--- src/rtl/gameport_adc.sv ---
// PC game port (0x201) emulation: scans a 4-channel MCP3204-style SPI ADC and
// converts the latest per-axis codes into the classic one-shot busy bits.
module gameport_adc #(
    parameter int US_DIV  = 50,
    parameter int SPI_DIV = 25,
    parameter int BASE_US = 24
) (
    input  logic        clk,
    input  logic        rst_n,
    input  logic        cs,
    input  logic        write,
    output logic [7:0]  readdata,
    output logic        joy_clk,
    output logic        joy_cs_n,
    output logic        joy_din,
    input  logic        joy_dout,
    input  logic [3:0]  joy_b,
    output logic [47:0] axis_data
);

    localparam int US_W  = (US_DIV > 1) ? $clog2(US_DIV) : 1;
    localparam int SPI_W = $clog2(2 * SPI_DIV);

    typedef enum logic {GAP, SHIFT} spi_state_t;

    spi_state_t       state_reg;
    logic [SPI_W-1:0] div_reg;
    logic [4:0]       bit_reg;
    logic [1:0]       ch_reg;
    logic [23:0]      tx_reg;
    logic [11:0]      rx_reg;
    logic [11:0]      axis_reg [4];
    logic [23:0]      cmd_word;

    logic [3:0]       sync1_reg;
    logic [3:0]       sync2_reg;
    logic [3:0]       busy_reg;
    logic [10:0]      timer_reg [4];
    logic [US_W-1:0]  us_reg;

    // Start bit, single-ended mode, D2=0, then channel select D1:D0.
    assign cmd_word = {8'b0000_0110, ch_reg, 14'b0};
    assign readdata = {sync2_reg, busy_reg};

    generate
        for (genvar gi = 0; gi < 4; gi++) begin : g_axis
            assign axis_data[gi*12 +: 12] = axis_reg[gi];
        end
    endgenerate

    always_ff @(posedge clk or negedge rst_n) begin
        if (!rst_n) begin
            state_reg <= GAP;
            div_reg   <= '0;
            bit_reg   <= '0;
            ch_reg    <= '0;
            tx_reg    <= '0;
            rx_reg    <= '0;
            joy_clk   <= 1'b0;
            joy_cs_n  <= 1'b1;
            joy_din   <= 1'b0;
            for (int i = 0; i < 4; i++) begin
                axis_reg[i] <= 12'h800;
            end
        end else begin
            case (state_reg)
                GAP: begin
                    if (div_reg == SPI_W'(2 * SPI_DIV - 1)) begin
                        state_reg <= SHIFT;
                        div_reg   <= '0;
                        bit_reg   <= '0;
                        joy_cs_n  <= 1'b0;
                        joy_din   <= cmd_word[23];
                        tx_reg    <= {cmd_word[22:0], 1'b0};
                    end else begin
                        div_reg <= div_reg + SPI_W'(1);
                    end
                end
                SHIFT: begin
                    if (div_reg == SPI_W'(SPI_DIV - 1)) begin
                        div_reg <= '0;
                        if (!joy_clk) begin
                            joy_clk <= 1'b1;
                            rx_reg  <= {rx_reg[10:0], joy_dout};
                        end else begin
                            joy_clk <= 1'b0;
                            if (bit_reg == 5'd23) begin
                                joy_cs_n         <= 1'b1;
                                axis_reg[ch_reg] <= rx_reg;
                                ch_reg           <= ch_reg + 2'd1;
                                state_reg        <= GAP;
                            end else begin
                                bit_reg <= bit_reg + 5'd1;
                                joy_din <= tx_reg[23];
                                tx_reg  <= {tx_reg[22:0], 1'b0};
                            end
                        end
                    end else begin
                        div_reg <= div_reg + SPI_W'(1);
                    end
                end
                default: state_reg <= GAP;
            endcase
        end
    end

    always_ff @(posedge clk or negedge rst_n) begin
        if (!rst_n) begin
            sync1_reg <= 4'hF;
            sync2_reg <= 4'hF;
        end else begin
            sync1_reg <= joy_b;
            sync2_reg <= sync1_reg;
        end
    end

    // A write always wins over a same-cycle tick, so a retrigger restarts cleanly.
    always_ff @(posedge clk or negedge rst_n) begin
        if (!rst_n) begin
            busy_reg <= '0;
            us_reg   <= '0;
            for (int i = 0; i < 4; i++) begin
                timer_reg[i] <= '0;
            end
        end else if (cs && write) begin
            busy_reg <= 4'hF;
            us_reg   <= '0;
            for (int i = 0; i < 4; i++) begin
                timer_reg[i] <= 11'(BASE_US) + {1'b0, axis_reg[i][11:2]};
            end
        end else if (us_reg == US_W'(US_DIV - 1)) begin
            us_reg <= '0;
            for (int i = 0; i < 4; i++) begin
                if (timer_reg[i] != 11'd0) begin
                    timer_reg[i] <= timer_reg[i] - 11'd1;
                    if (timer_reg[i] == 11'd1) begin
                        busy_reg[i] <= 1'b0;
                    end
                end
            end
        end else begin
            us_reg <= us_reg + US_W'(1);
        end
    end

endmodule

--- config.mk ---
export PLATFORM = asap7
export DESIGN_NAME = gameport_adc
export DESIGN_NICKNAME = d
export VERILOG_FILES = /design/src/rtl/gameport_adc.sv
export SDC_FILE = /design/constraint.sdc
export NUM_CORES = 1
export LEC_CHECK = 0
export ABC_AREA = 1
export BUFFER_PORTS_ARGS = -buffer_cell BUFx2_ASAP7_75t_R
export CORE_MARGIN = 1.2
export CORE_UTILIZATION = 40
export CORNER = BC
export CTS_CLUSTER_SIZE = 14
export DETAILED_ROUTE_END_ITERATION = 16
export PLACE_DENSITY_LB_ADDON = 0.12
export SLEW_MARGIN = 10
export SYNTH_ARGS = -nofsm -noshare
export SYNTH_HDL_FRONTEND = slang
export SYNTH_SLANG_ARGS = --single-unit
export TNS_END_PERCENT = 30
--- constraint.sdc ---
# times in ps, capacitances in fF
create_clock -name clk -period 550 [get_ports clk]
set_input_delay 55 -clock clk [delete_from_list [all_inputs] [get_ports clk]]
set_output_delay 55 -clock clk [all_outputs]
set_load 10 [all_outputs]
# Word level (Yosys, flattened, before mapping)
# Cells that the tools add are included.
# totals
elab_cells	131
output_inout_bits	59
regBits	163
input_bits	9
# classes
n_eq_ne	13
muxes	49
bitwise	3
n_addsub	12
reduce_logical	28
order_cmp	2
# op_table
operator	count
24-bit two-way mux	4
44-bit two-way mux	2
48-bit bitwise mux	1
24-bit one-hot mux with 2 select lines	1
5-bit by 10-bit adder with 11-bit output (first input constant)	4
11-bit by 1-bit equality test with 1-bit output (second input constant)	4
11-bit two-way mux	4
11-bit nonzero test	4
11-bit by 1-bit subtractor with 11-bit output (second input constant)	4
12-bit demux with 2-bit select	1
6-bit two-way mux	4
1-bit two-way mux	20
5-bit two-way mux	4
2-bit nonzero test	9
3-bit AND reduction	5
6-bit by 1-bit adder with 6-bit output (second input constant)	2
6-bit equality test (second input constant)	2
12-bit two-way mux	1
6-bit one-hot mux with 2 select lines	1
4-bit AND reduction	3
5-bit one-hot mux with 2 select lines	1
2-bit AND reduction	5
4-bit two-way mux	2
6-bit by 5-bit equality test with 1-bit output (second input constant)	1
11 further kinds	18

# Logic depth before layout (Yosys ltp)
# Gate-level depths: netlist (run 1).
# logic_depth
ltp_word	6
depth_mapped	10
ltp_nobuf	9

# Worst setup path after synthesis (run 1)
# OpenSTA, ideal clock, no wires.
# synth_timing
path_kind	register to register
startpoint	register timer_reg[22] in the netlist's numbering
endpoint	register timer_reg[30] in the netlist's numbering
slack_ps	341.2
required_time_ps	535.1
t_arrival_ps	193.9
stages_incl_launch_ff	9
setup_ps	14.9
period_less_slack_ps	208.8
n_path_buf	1
path_cell_list	DFFASRHQNx1 -> NAND2x2 -> NOR2x2 -> NAND2x2 -> OAI21x1 -> NAND2x2 -> BUFx6f -> OAI21x1 -> NAND2x2
# synth_between
elab_chain_len	4
elab_cells_between_ends	7
classes_between	1 x add/sub; 3 x mux; 3 x reduce/logical
# synth_lines
element	line_no	rtl
start, declared	38	logic [10:0] timer_reg [4];
start signal, assigned by index	129	timer_reg[i] <= 11'(BASE_US) + {1'b0, axis_reg[i][11:2]};
start signal, assigned by index	135	timer_reg[i] <= timer_reg[i] - 11'd1;
11-bit by 1-bit subtractor with 11-bit output	135	
11-bit two-way mux	134	if (timer_reg[i] != 11'd0) begin
44-bit two-way mux	131	end else if (us_reg == US_W'(US_DIV - 1)) begin
44-bit two-way mux	125	end else if (cs && write) begin
# Several ways; a longest one is shown, not always the timed one. The select of a mux whose other input is x is not followed.
# A chain may end at the register's enable or synchronous reset.

# Worst setup path in the final report (run 1)
# layout_timing
startpoint	register state_reg
endpoint	register rx_reg[0]
# layout_between
elab_chain_len	1
# layout_lines
element	line_no	rtl
start, declared	26	spi_state_t state_reg;
start signal, assigned	53	state_reg <= GAP;
start signal, assigned	69	state_reg <= SHIFT;
start signal, assigned	91	state_reg <= GAP;
3-bit AND reduction (no line)	--	
end signal, assigned	84	rx_reg <= {rx_reg[10:0], joy_dout};
end, declared	31	logic [11:0] rx_reg;
# No other way between the ends.

==> impl_metrics.csv, run 1 <==
group,metric,value,unit
timing,hold_viol,0,
power,worst_ir_drop_vdd,0.00226,V
placement,port_buffers,67,
clock_network,clkTransAtPathRegs,12,ps
timing,finalCritPeriodShare,0.570,
power,power_per_cell_area,7340,nW/µm²
run_status,run_status,"finished clean",
placement,dp_hpwl,1.75,mm
timing,fmax,3190,MHz
clock_network,cts_setup_buffers,0,
clock_network,cts-buffers-inserted,17,
critical_path,worstSetupPathType,"flip-flop to flip-flop",
clock_network,cts_tree,"built",
grt,total_global_route_track_usage,0.0745,
timing,totalNegativeSetupSlack,0,ps
critical_path,path_delay_family,"simple AND/OR/NAND/NOR gates",
power,power.share.sequential,0.358,
die,boundaryPins,68,
detailed_routing,totalWireLength,2.46,mm
layout,fillerInstances,1721,
layout,multi_input_area,63.9,µm²
power,netSwitchingFraction,0.361,
grt,grt_pass1_vias,7378,
clock_network,clock_tree.buffer_depth,2,
worst_hold_path,worst_hold_path_type,"input pin to flip-flop",
die,dieArea,417,µm²
detailed_routing,post-route-drc-count,0,
die,initial_core_util,0.406,
power,power_spent_charging_and_discharging_nets,0.000390,W
critical_path,worst_setup_path_start_kind,"flip-flop",
clock_network,cts_resized,0,
die,die_height,20.4,µm
yosys,post_synth_cell_types,36,
layout,antennaDiodeCount,0,
yosys,syn_area,130,µm²
grt,wire_length_of_the_first_global_routing_pass,3.91,mm
clock_network,htree_num_levels,4,
layout,syn_to_final_growth,13.5,%
clock_network,clock_sinks,148,
placement,routability_driven_placement_congestion_ratio,0.529,
timing,timing.slew.headroom,0.232,
worst_hold_path,min-delay-start,"joy_dout",
critical_path,critical_path.slowest_cell,"DFFASRHQNx1",
detailed_routing,postRouteAntennaNets,0,
critical_path,critical_path.max_stage_delay,85,ps
detailed_routing,dr.pass1.iters,4,
power,comb_power_share,0.262,
critical_path,crit_required,599,ps
detailed_routing,wire_per_inst,1.96,µm
detailed_routing,vias_per_cell,6.49,
critical_path,crit_fanout,17,
yosys,yosys_register_bits,148,
yosys,average_cell_area_after_synthesis,0.143,µm²
grt,globalRoute.totalOverflow,0,
timing,timing_worst_slew_pin_value,246,ps
power,power_frac_clock,0.380,
timing,skew,5.93,ps
grt,grt_start_max_net_pins,82,
yosys,ys_seq_area_frac,0.432,
timing,rsz0062_at_grt,"false",
timing,fin_worst_hold_slack,4.93,ps
power,static-leakage-power,73.9,nW
timing,timing.final.setup_violations,0,
job,drv.max_cap_violation_count,0,
detailed_routing,route.vias.total,8145,
timing,report.final.slew_viol_count,0,
yosys,syn_inst,905,
layout,largest_register_ffs,48,
critical_path,cp_data_arrival_time,362,ps
die,design.core.area,319,µm²
layout,area.sequential,56.1,µm²
power,cellInternalPower,0.000691,W
die,floorplan.die.width,20.4,µm
critical_path,crit_top_cell,"NOR2x1",
clock_network,clkLatencyLatePin,65,ps
critical_path,worstPathCellList,"INVx1, NAND2x1, NOR2x1, NOR2x1, AO21x1",
clock_network,cts.root.buffer_cell,"BUFx4",
critical_path,critPathBufInv,1,
timing,final.min_clock_period,314,ps
layout,drive_gt1_frac,0.229,
layout,final_net_count,1119,
critical_path,regToRegStartpoint,"state_reg$_DFF_PN0_",
critical_path,worst_setup_path_startpoint,"state_reg$_DFF_PN0_",
detailed_routing,dr.first_iter.drc_count,141,
die,floorplan.rows,66,
yosys,ys_warns,1,
critical_path,critical_path.endpoint_type,"flip-flop",
## layout by cell type (no fill, tap or decap), drive strengths merged
cell type  instances
AND2              24
AND3              22
AND4               8
AND5               1
AO21              58
AOI21             35
AOI22              7
AOI221             2
BUF              101
CKINVDC            2
DFFASRHQN        148
INV              128
NAND2            170
NAND3             12
NOR2              99
NOR3               6
OA21              22
OAI21             86
OAI22              6
OR2                3
OR3                1
OR4                6
OR5                2
TIEHI            148
XNOR2              4
XOR2              22
## power groups by stage
stage | logic (W) | registers [W] | clock network, W
floorplan | 0.000257 | 0.000387 | 0
global placement | 0.000281 | 0.000395 | 0
detailed placement | 0.000282 | 0.000394 | 0
CTS | 0.000284 | 0.000388 | 0.000417
global route | 0.000299 | 0.000391 | 0.000431
finish | 0.000283 | 0.000388 | 0.000411
## through the flow
step,setup slack (ps),total power (W),instance area (µm²),utilization,instances
3_5_place_dp,244,0.000676,141,0.442,1215
2_1_floorplan,341,0.000644,136,-,1052
3_3_place_gp,246,0.000675,141,0.442,1215
5_1_grt,225,0.00112,147,0.462,1255
4_1_cts,240,0.00109,147,0.462,1255
6_report,236,0.00108,147,0.462,1255
## Yosys cell counts
library cell,n,area [µm²]
AND2x2,23,2.01
AND2x4,1,0.146
AND3x1,22,1.92
AND4x1,8,0.816
AND5x1,1,0.117
AO21x1,58,5.07
AOI21x1,35,4.08
AOI221x1,2,0.408
AOI22x1,7,1.02
BUFx12f,4,1.05
BUFx2,27,1.97
BUFx3,1,0.0875
BUFx4f,1,0.117
BUFx6f,8,1.17
DFFASRHQNx1,148,56.1
INVx1,104,4.55
INVx2,14,0.816
INVx3,1,0.0729
NAND2x1,128,11.2
NAND2x2,42,6.12
NAND3x1,11,1.76
NAND3x2,1,0.292
NOR2x1,88,7.70
NOR2x2,11,1.60
NOR3x1,5,0.802
NOR3x2,1,0.292
OA21x2,22,2.25
OAI21x1,86,10.0
OAI22x1,6,0.875
OR2x2,3,0.262
OR3x1,1,0.0875
OR4x1,6,0.612
OR5x1,2,0.233
TIEHIx1,1,0.0437
XNOR2x2,4,0.642
XOR2x2,22,3.53
## worst paths after layout
check | to | slack (ps) | cells past startpoint
hold / removal | rx_reg[0]$_DFFE_PN0P_ | 5 | 2
hold reg to reg | sync2_reg[0]$_DFF_PN1_ | 28 | 1
setup / recovery | rx_reg[0]$_DFFE_PN0P_ | 236 | 5
max in group asynchronous | sync1_reg[1]$_DFF_PN1_ | 392 | 2
setup reg to reg | rx_reg[0]$_DFFE_PN0P_ | 236 | 5
min in group asynchronous | axis_data[22]$_DFFE_PN0P_ | 26 | 1
## routing by layer
metal | share of wire | vias to the layer above | global-route usage | wire length, µm
M3 | 0.50 | 276 | 0.150 | 1230
M2 | 0.42 | 4662 | 0.178 | 1030
M5 | 0.023 | 0 | 0.0162 | 57
M4 | 0.055 | 70 | 0.0195 | 135
M6 | 0 | 0 | 0 | 0
M7 | 0 | - | 0 | 0
M1 | - | 3137 | - | -
## worst reg2reg max path: stages (launching register included)
cell and delay, ps:
DFFASRHQNx1 85, INVx1 48, NAND2x1 64, NOR2x1 71, NOR2x1 18, AO21x1 14
## logic make-up (layout without fill, tap and decap cells)
kind of cell,count (synthesis),after routing,synth area share
simple gates,354,354,0.277
compound gates,216,216,0.183
buf+inv,160,231,0.0757
flops,148,148,0.432
xor+xnor,26,26,0.0321
other cells,1,148,0.000337
## layout make-up
| cell class | instances | area share |
|---|---|---|
| clock buffer | 21 | 0.0288 |
| multi-input combinational | 596 | 0.433 |
| tap | 132 | 0.0261 |
| tie | 148 | 0.0439 |
| timing repair buffer | 80 | 0.0405 |
| clock inverter | 11 | 0.00999 |
| inverter | 119 | 0.0369 |
| sequential | 148 | 0.380 |
## what timing repair did
action / in CTS / in global routing
setup endpoints to repair: 0 / 0
endpoints found under the hold margin: 4 / 0
hold buffers: 8 / 0
(Power assumes the default switching activity.)
==> run 2: changes to the inputs <==
- clock period: 550 -> 320 ps (I/O delays scaled with it)
==> run 2 against run 1 <==
- sequential power rose by 72%
- critical endpoint is now axis_data[43]$_DFFE_PN0P_
- clock power grew 61%
- worst hold slack worse by 3.2 ps
- sequential share of layout area shrank 0.31 points
- power is 68% higher
- utilization increased by 0.38 points
- combinational power rose by 73%
==> impl_metrics.csv, run 2 (synthesized netlist as in run 1, its figures left out) <==
group,metric,value,unit
layout,antennaDiodeCount,0,
detailed_routing,postRouteAntennaNets,0,
detailed_routing,vias_per_cell,6.42,
power,static-leakage-power,75.4,nW
detailed_routing,route.vias.total,8192,
critical_path,regToRegEndpoint,"axis_data[43]$_DFFE_PN0P_",
grt,grt_pass1_vias,7433,
timing,skew,4.40,ps
critical_path,timing.reg2reg.worst_path_depth,7,
grt,globalRoute.totalOverflow,0,
critical_path,regToRegStartpoint,"div_reg[0]$_DFF_PN0_",
die,initial_core_util,0.406,
power,worst_ir_drop_vdd,0.00452,V
detailed_routing,wl_m4,147,µm
timing,finalCritPeriodShare,0.811,
critical_path,crit_fanout,24,
clock_network,clock_tree.buffer_depth,2,
layout,post-route-cell-area,149,µm²
timing,hold_viol,0,
detailed_routing,wire_per_inst,1.95,µm
timing,timing.final.setup_violations,0,
timing,fmax,3850,MHz
run_status,run_status,"finished clean",
detailed_routing,total_routed_wire_length_on_the_m2_layer,1.04,mm
clock_network,cts_tree,"built",
die,floorplan.rows,66,
timing,fin_worst_hold_slack,1.71,ps
clock_network,cts.root.buffer_cell,"BUFx4",
placement,routability_driven_placement_congestion_ratio,0.528,
clock_network,htree_num_levels,4,
critical_path,crit_required,367,ps
placement,place_area,142,µm²
job,drv.max_cap_violation_count,0,
layout,syn_to_final_growth,14.5,%
detailed_routing,post-route-drc-count,0,
critical_path,critical_path.endpoint_type,"flip-flop",
die,dieArea,417,µm²
timing,final.min_clock_period,260,ps
layout,final_net_count,1140,
critical_path,endpoint,"axis_data[43]$_DFFE_PN0P_",
power,power.total,0.00182,W
power,power_per_cell_area,12200,nW/µm²
critical_path,cp_data_arrival_time,307,ps
detailed_routing,totalWireLength,2.49,mm
worst_hold_path,worst_hold_path_type,"input pin to asynchronous set/reset pin",
clock_network,clkLatencyLatePin,64,ps
detailed_routing,dr.pass1.iters,4,
clock_network,clock_sinks,148,
die,design.core.area,319,µm²
detailed_routing,dr.first_iter.drc_count,187,
timing,totalNegativeSetupSlack,0,ps
layout,drive_gt1_frac,0.243,
timing,rsz0062_at_grt,"false",
clock_network,cts_setup_buffers,0,
critical_path,worstSetupPathType,"flip-flop to flip-flop",
layout,largest_register_ffs,48,
grt,grt_start_max_net_pins,51,
die,floorplan.die.width,20.4,µm
critical_path,r2r_slack,60,ps
timing,timing_worst_slew_pin_value,191,ps
layout,final_cell_mix,"DFFASRHQNx1 (148), TIEHIx1 (148), NAND2x1 (128)",
timing,report.final.slew_viol_count,0,
detailed_routing,m3RoutedLength,1.24,mm
grt,wire_length_of_the_first_global_routing_pass,3.98,mm
grt,total_global_route_track_usage,0.0759,
clock_network,clkTransAtPathRegs,13,ps
die,boundaryPins,68,
clock_network,cts-buffers-inserted,17,
placement,dp_hpwl,1.81,mm
die,die_height,20.4,µm
placement,port_buffers,67,
timing,timing.slew.headroom,0.405,
critical_path,worst_setup_path_startpoint,"div_reg[0]$_DFF_PN0_",
critical_path,worst_setup_path_start_kind,"flip-flop",
## run 2: changes by cell type in the layout (fill, tap and decap cells not counted), sizes merged
cell / delta
CKINVDC: -1
INV: +3
BUF: +19
## run 2: stage by stage
stage / setup slack, ps / std cells / utilization
2_1_floorplan: 111 / 1052 / -
3_3_place_gp: 71.2 / 1224 / 0.445
3_5_place_dp: 68.1 / 1224 / 0.445
4_1_cts: 65.1 / 1276 / 0.465
5_1_grt: 51.6 / 1276 / 0.465
6_report: 60.5 / 1276 / 0.465
## run 2: worst min-delay path by stage
| stage | start | end | slack, ps | cells after the start |
|---|---|---|---|---|
| floorplan | rst_n | axis_data[11]$_DFFE_PN1P_ | 6 | 0 |
| global placement | sync1_reg[3]$_DFF_PN1_ | sync2_reg[3]$_DFF_PN1_ | 31 | 1 |
| detailed placement | sync1_reg[1]$_DFF_PN1_ | sync2_reg[1]$_DFF_PN1_ | 31 | 1 |
| CTS | rst_n | timer_reg[32]$_DFFE_PN0P_ | 0.3 | 2 |
| global route | joy_dout | rx_reg[0]$_DFFE_PN0P_ | 2 | 4 |
| finish | rst_n | us_reg[2]$_DFF_PN0_ | 2 | 2 |
## run 2: routing by layer
layer,vias up,global-route usage
M7,-,0
M6,0,0
M5,2,0.0184
M4,65,0.0185
M3,294,0.150
M2,4653,0.184
M1,3178,-
## run 2: area by class of cell
type,instances,area [µm²]
flip-flops and latches,148,56.1
repair buffers,101,7.81
tie cells,148,6.47
inverters,119,5.44
multi-input cells,596,63.9
clock buffers,19,3.67
clock inverters,13,1.41
fillers,1700,171
well taps,132,3.85
## run 2: critical path: stages (launching register included)
cell	delay, ps
DFFASRHQNx1	56
NAND2x1	20
NOR3x1	20
NAND2x2	16
NOR2x2	27
NAND2x2	63
NAND2x1	17
OAI21x1	9
## run 2: where the power goes
part           internal (W)  total, W  switching, W
sequential         0.000568  0.000667     0.0000984
combinational      0.000227  0.000491      0.000264
clock              0.000347  0.000662      0.000314
## run 2: timing repair
item / in CTS / in global routing
hold buffers: 20 / 0
hold endpoints to repair: 35 / 0
gates resized for setup: 0 / 0
==> run 3: changes to the inputs <==
- clock period: 320 -> 230 ps (I/O delays scaled with it)
==> run 3 against run 2 <==
- power is 43% higher
- maximum frequency grew 18%
- first-iteration DRC count down 16%
- final cell count grew 3.1%
- utilization rose by 1.2 points
- non-clock buffer count increased by 41
- flip-flop and latch count stayed put
- sequential share of layout area is 0.96 points lower
- count of clock-buffer cells in the layout grew 4
- global-route usage rose by 0.10 points
- sequential power grew 37%
- largest power group is now clock
==> impl_metrics.csv, run 3 (synthesized netlist as in run 1, its figures left out) <==
group,metric,value,unit
power,netSwitchingFraction,0.346,
layout,area.sequential,56.1,µm²
placement,place_area,145,µm²
critical_path,critical_path.endpoint_type,"flip-flop",
timing,timing_worst_slew_pin_value,99.3,ps
placement,routability_driven_placement_congestion_ratio,0.543,
timing,timing.slew.headroom,0.690,
layout,final_net_count,1181,
placement,placed_cells_incl_taps,1258,
placement,dp_worst_setup_slack,13.0,ps
die,floorplan.rows,66,
power,power_per_cell_area,17000,nW/µm²
layout,instances_no_fill,1315,
timing,skew,4.31,ps
clock_network,cts_tree,"built",
layout,post-route-cell-area,153,µm²
die,design.core.area,319,µm²
clock_network,clock_sinks,148,
layout,syn_to_final_growth,17.5,%
critical_path,worstPathCellList,"INVx2, NAND2x1, NOR3x1, NAND2x2, NOR2x2, NAND2x2, BUFx6f, NAND2x1, OAI21x1",
detailed_routing,post-route-drc-count,0,
grt,grt_pass1_vias,7692,
critical_path,crit_required,276,ps
detailed_routing,route.vias.total,8330,
detailed_routing,dr.first_iter.drc_count,157,
power,static-leakage-power,81.2,nW
die,dieArea,417,µm²
power,cellInternalPower,0.00170,W
layout,final_core_util,0.478,
layout,largest_register_ffs,48,
timing,finalCritPeriodShare,0.953,
detailed_routing,wire_per_inst,1.92,µm
die,die_height,20.4,µm
grt,globalRoute.totalOverflow,0,
die,floorplan.die.width,20.4,µm
critical_path,critical_path.max_stage_delay,52,ps
timing,hold_viol,0,
layout,fillerInstances,1744,
die,initial_core_util,0.406,
critical_path,critPathBufInv,2,
critical_path,worst_setup_path_startpoint,"div_reg[3]$_DFF_PN0_",
clock_network,clkLatencyLatePin,64,ps
timing,final.min_clock_period,219,ps
layout,antennaDiodeCount,0,
layout,multi_input_area,63.9,µm²
clock_network,cts.root.buffer_cell,"BUFx4",
critical_path,path_delay_family,"simple AND/OR/NAND/NOR gates",
critical_path,worst_setup_path_start_kind,"flip-flop",
clock_network,cts-buffers-inserted,17,
timing,totalNegativeSetupSlack,0,ps
run_status,run_status,"finished clean",
grt,grt_start_max_net_pins,44,
power,comb_power_share,0.281,
critical_path,cp_data_arrival_time,265,ps
timing,setup_ws,10.9,ps
layout,final_cell_mix,"DFFASRHQNx1 (148), TIEHIx1 (148), NAND2x1 (128)",
power,power_spent_charging_and_discharging_nets,0.000898,W
die,boundaryPins,68,
detailed_routing,postRouteAntennaNets,0,
detailed_routing,vias_per_cell,6.33,
timing,report.final.slew_viol_count,0,
clock_network,clock_tree.buffer_depth,2,
layout,drive_gt1_frac,0.268,
power,power.share.sequential,0.352,
clock_network,htree_num_levels,4,
job,drv.max_cap_violation_count,0,
power,power_frac_clock,0.367,
critical_path,critical_path.slowest_cell,"DFFASRHQNx1",
detailed_routing,dr.pass1.iters,2,
clock_network,clkTransAtPathRegs,13,ps
timing,rsz0062_at_grt,"false",
worst_hold_path,worst_hold_path_type,"input pin to asynchronous set/reset pin",
timing,fmax,4560,MHz
placement,dp_hpwl,1.88,mm
detailed_routing,totalWireLength,2.53,mm
timing,timing.final.setup_violations,0,
placement,port_buffers,67,
critical_path,crit_fanout,9,
critical_path,regToRegStartpoint,"div_reg[3]$_DFF_PN0_",
grt,wire_length_of_the_first_global_routing_pass,4.03,mm
critical_path,worstSetupPathType,"flip-flop to flip-flop",
clock_network,cts_resized,0,
power,worst_ir_drop_vdd,0.00567,V
grt,total_global_route_track_usage,0.0769,
==> run 3: through the flow <==
step                      hold WS (ps)  total power, W
final                             3.69         0.00260
after global routing             0.937         0.00269
after CTS                         1.17         0.00262
after detailed placement          24.1         0.00165
after global placement            24.0         0.00165
after floorplan                  -2.79         0.00154
==> run 3: worst register-to-register path, stage delays in order, from the launching register on <==
cell and delay, ps:
DFFASRHQNx1 52, INVx2 10, NAND2x1 11, NOR3x1 16, NAND2x2 17, NOR2x2 25
NAND2x2 30, BUFx6f 25, NAND2x1 12, OAI21x1 6
==> run 3: path summary, 6_finish.rpt <==
| kind | end | slack [ps] | cells past startpoint |
|---|---|---|---|
| max | axis_data[14]$_DFFE_PN0P_ | 11 | 9 |
| min | axis_data[37]$_DFFE_PN0P_ | 4 | 4 |
| max reg2reg | axis_data[14]$_DFFE_PN0P_ | 11 | 9 |
| min reg2reg | sync2_reg[0]$_DFF_PN1_ | 31 | 1 |
| max in group asynchronous | axis_data[35]$_DFFE_PN1P_ | 173 | 4 |
| min in group clk | sync1_reg[0]$_DFF_PN1_ | 5 | 5 |
==> run 3: repair_timing <==
item                                    4_1_cts  5_1_grt
setup buffers                                 0        5
endpoints found under the setup margin        0        4
hold buffers                                 22        0
endpoints found under the hold margin        40        0
==> run 3: layout make-up <==
type,instances,share of cell area
Multi-Input combinational cell,596,0.419
Sequential cell,148,0.368
Timing Repair Buffer,142,0.0768
Tie cell,148,0.0424
Inverter,119,0.0356
Clock buffer,23,0.0298
Tap cell,132,0.0252
Clock inverter,7,0.00344
==> run 3: power groups by stage <==
stage               Clock [W]  Sequential, W  Combinational [W]
detailed placement          0       0.000929           0.000722
finish               0.000954       0.000915           0.000729
global route          0.00101       0.000923           0.000766
CTS                  0.000972       0.000915           0.000731
floorplan                   0       0.000925           0.000616
global placement            0       0.000930           0.000720
==> run 3: layer usage <==
layer / wire length (µm) / global-route usage / part of all wire
M2: 1050 / 0.180 / 0.42
M3: 1300 / 0.157 / 0.51
M4: 114 / 0.0170 / 0.045
M5: 63 / 0.0196 / 0.025
M6: 0 / 0 / 0
M7: 0 / 0 / 0
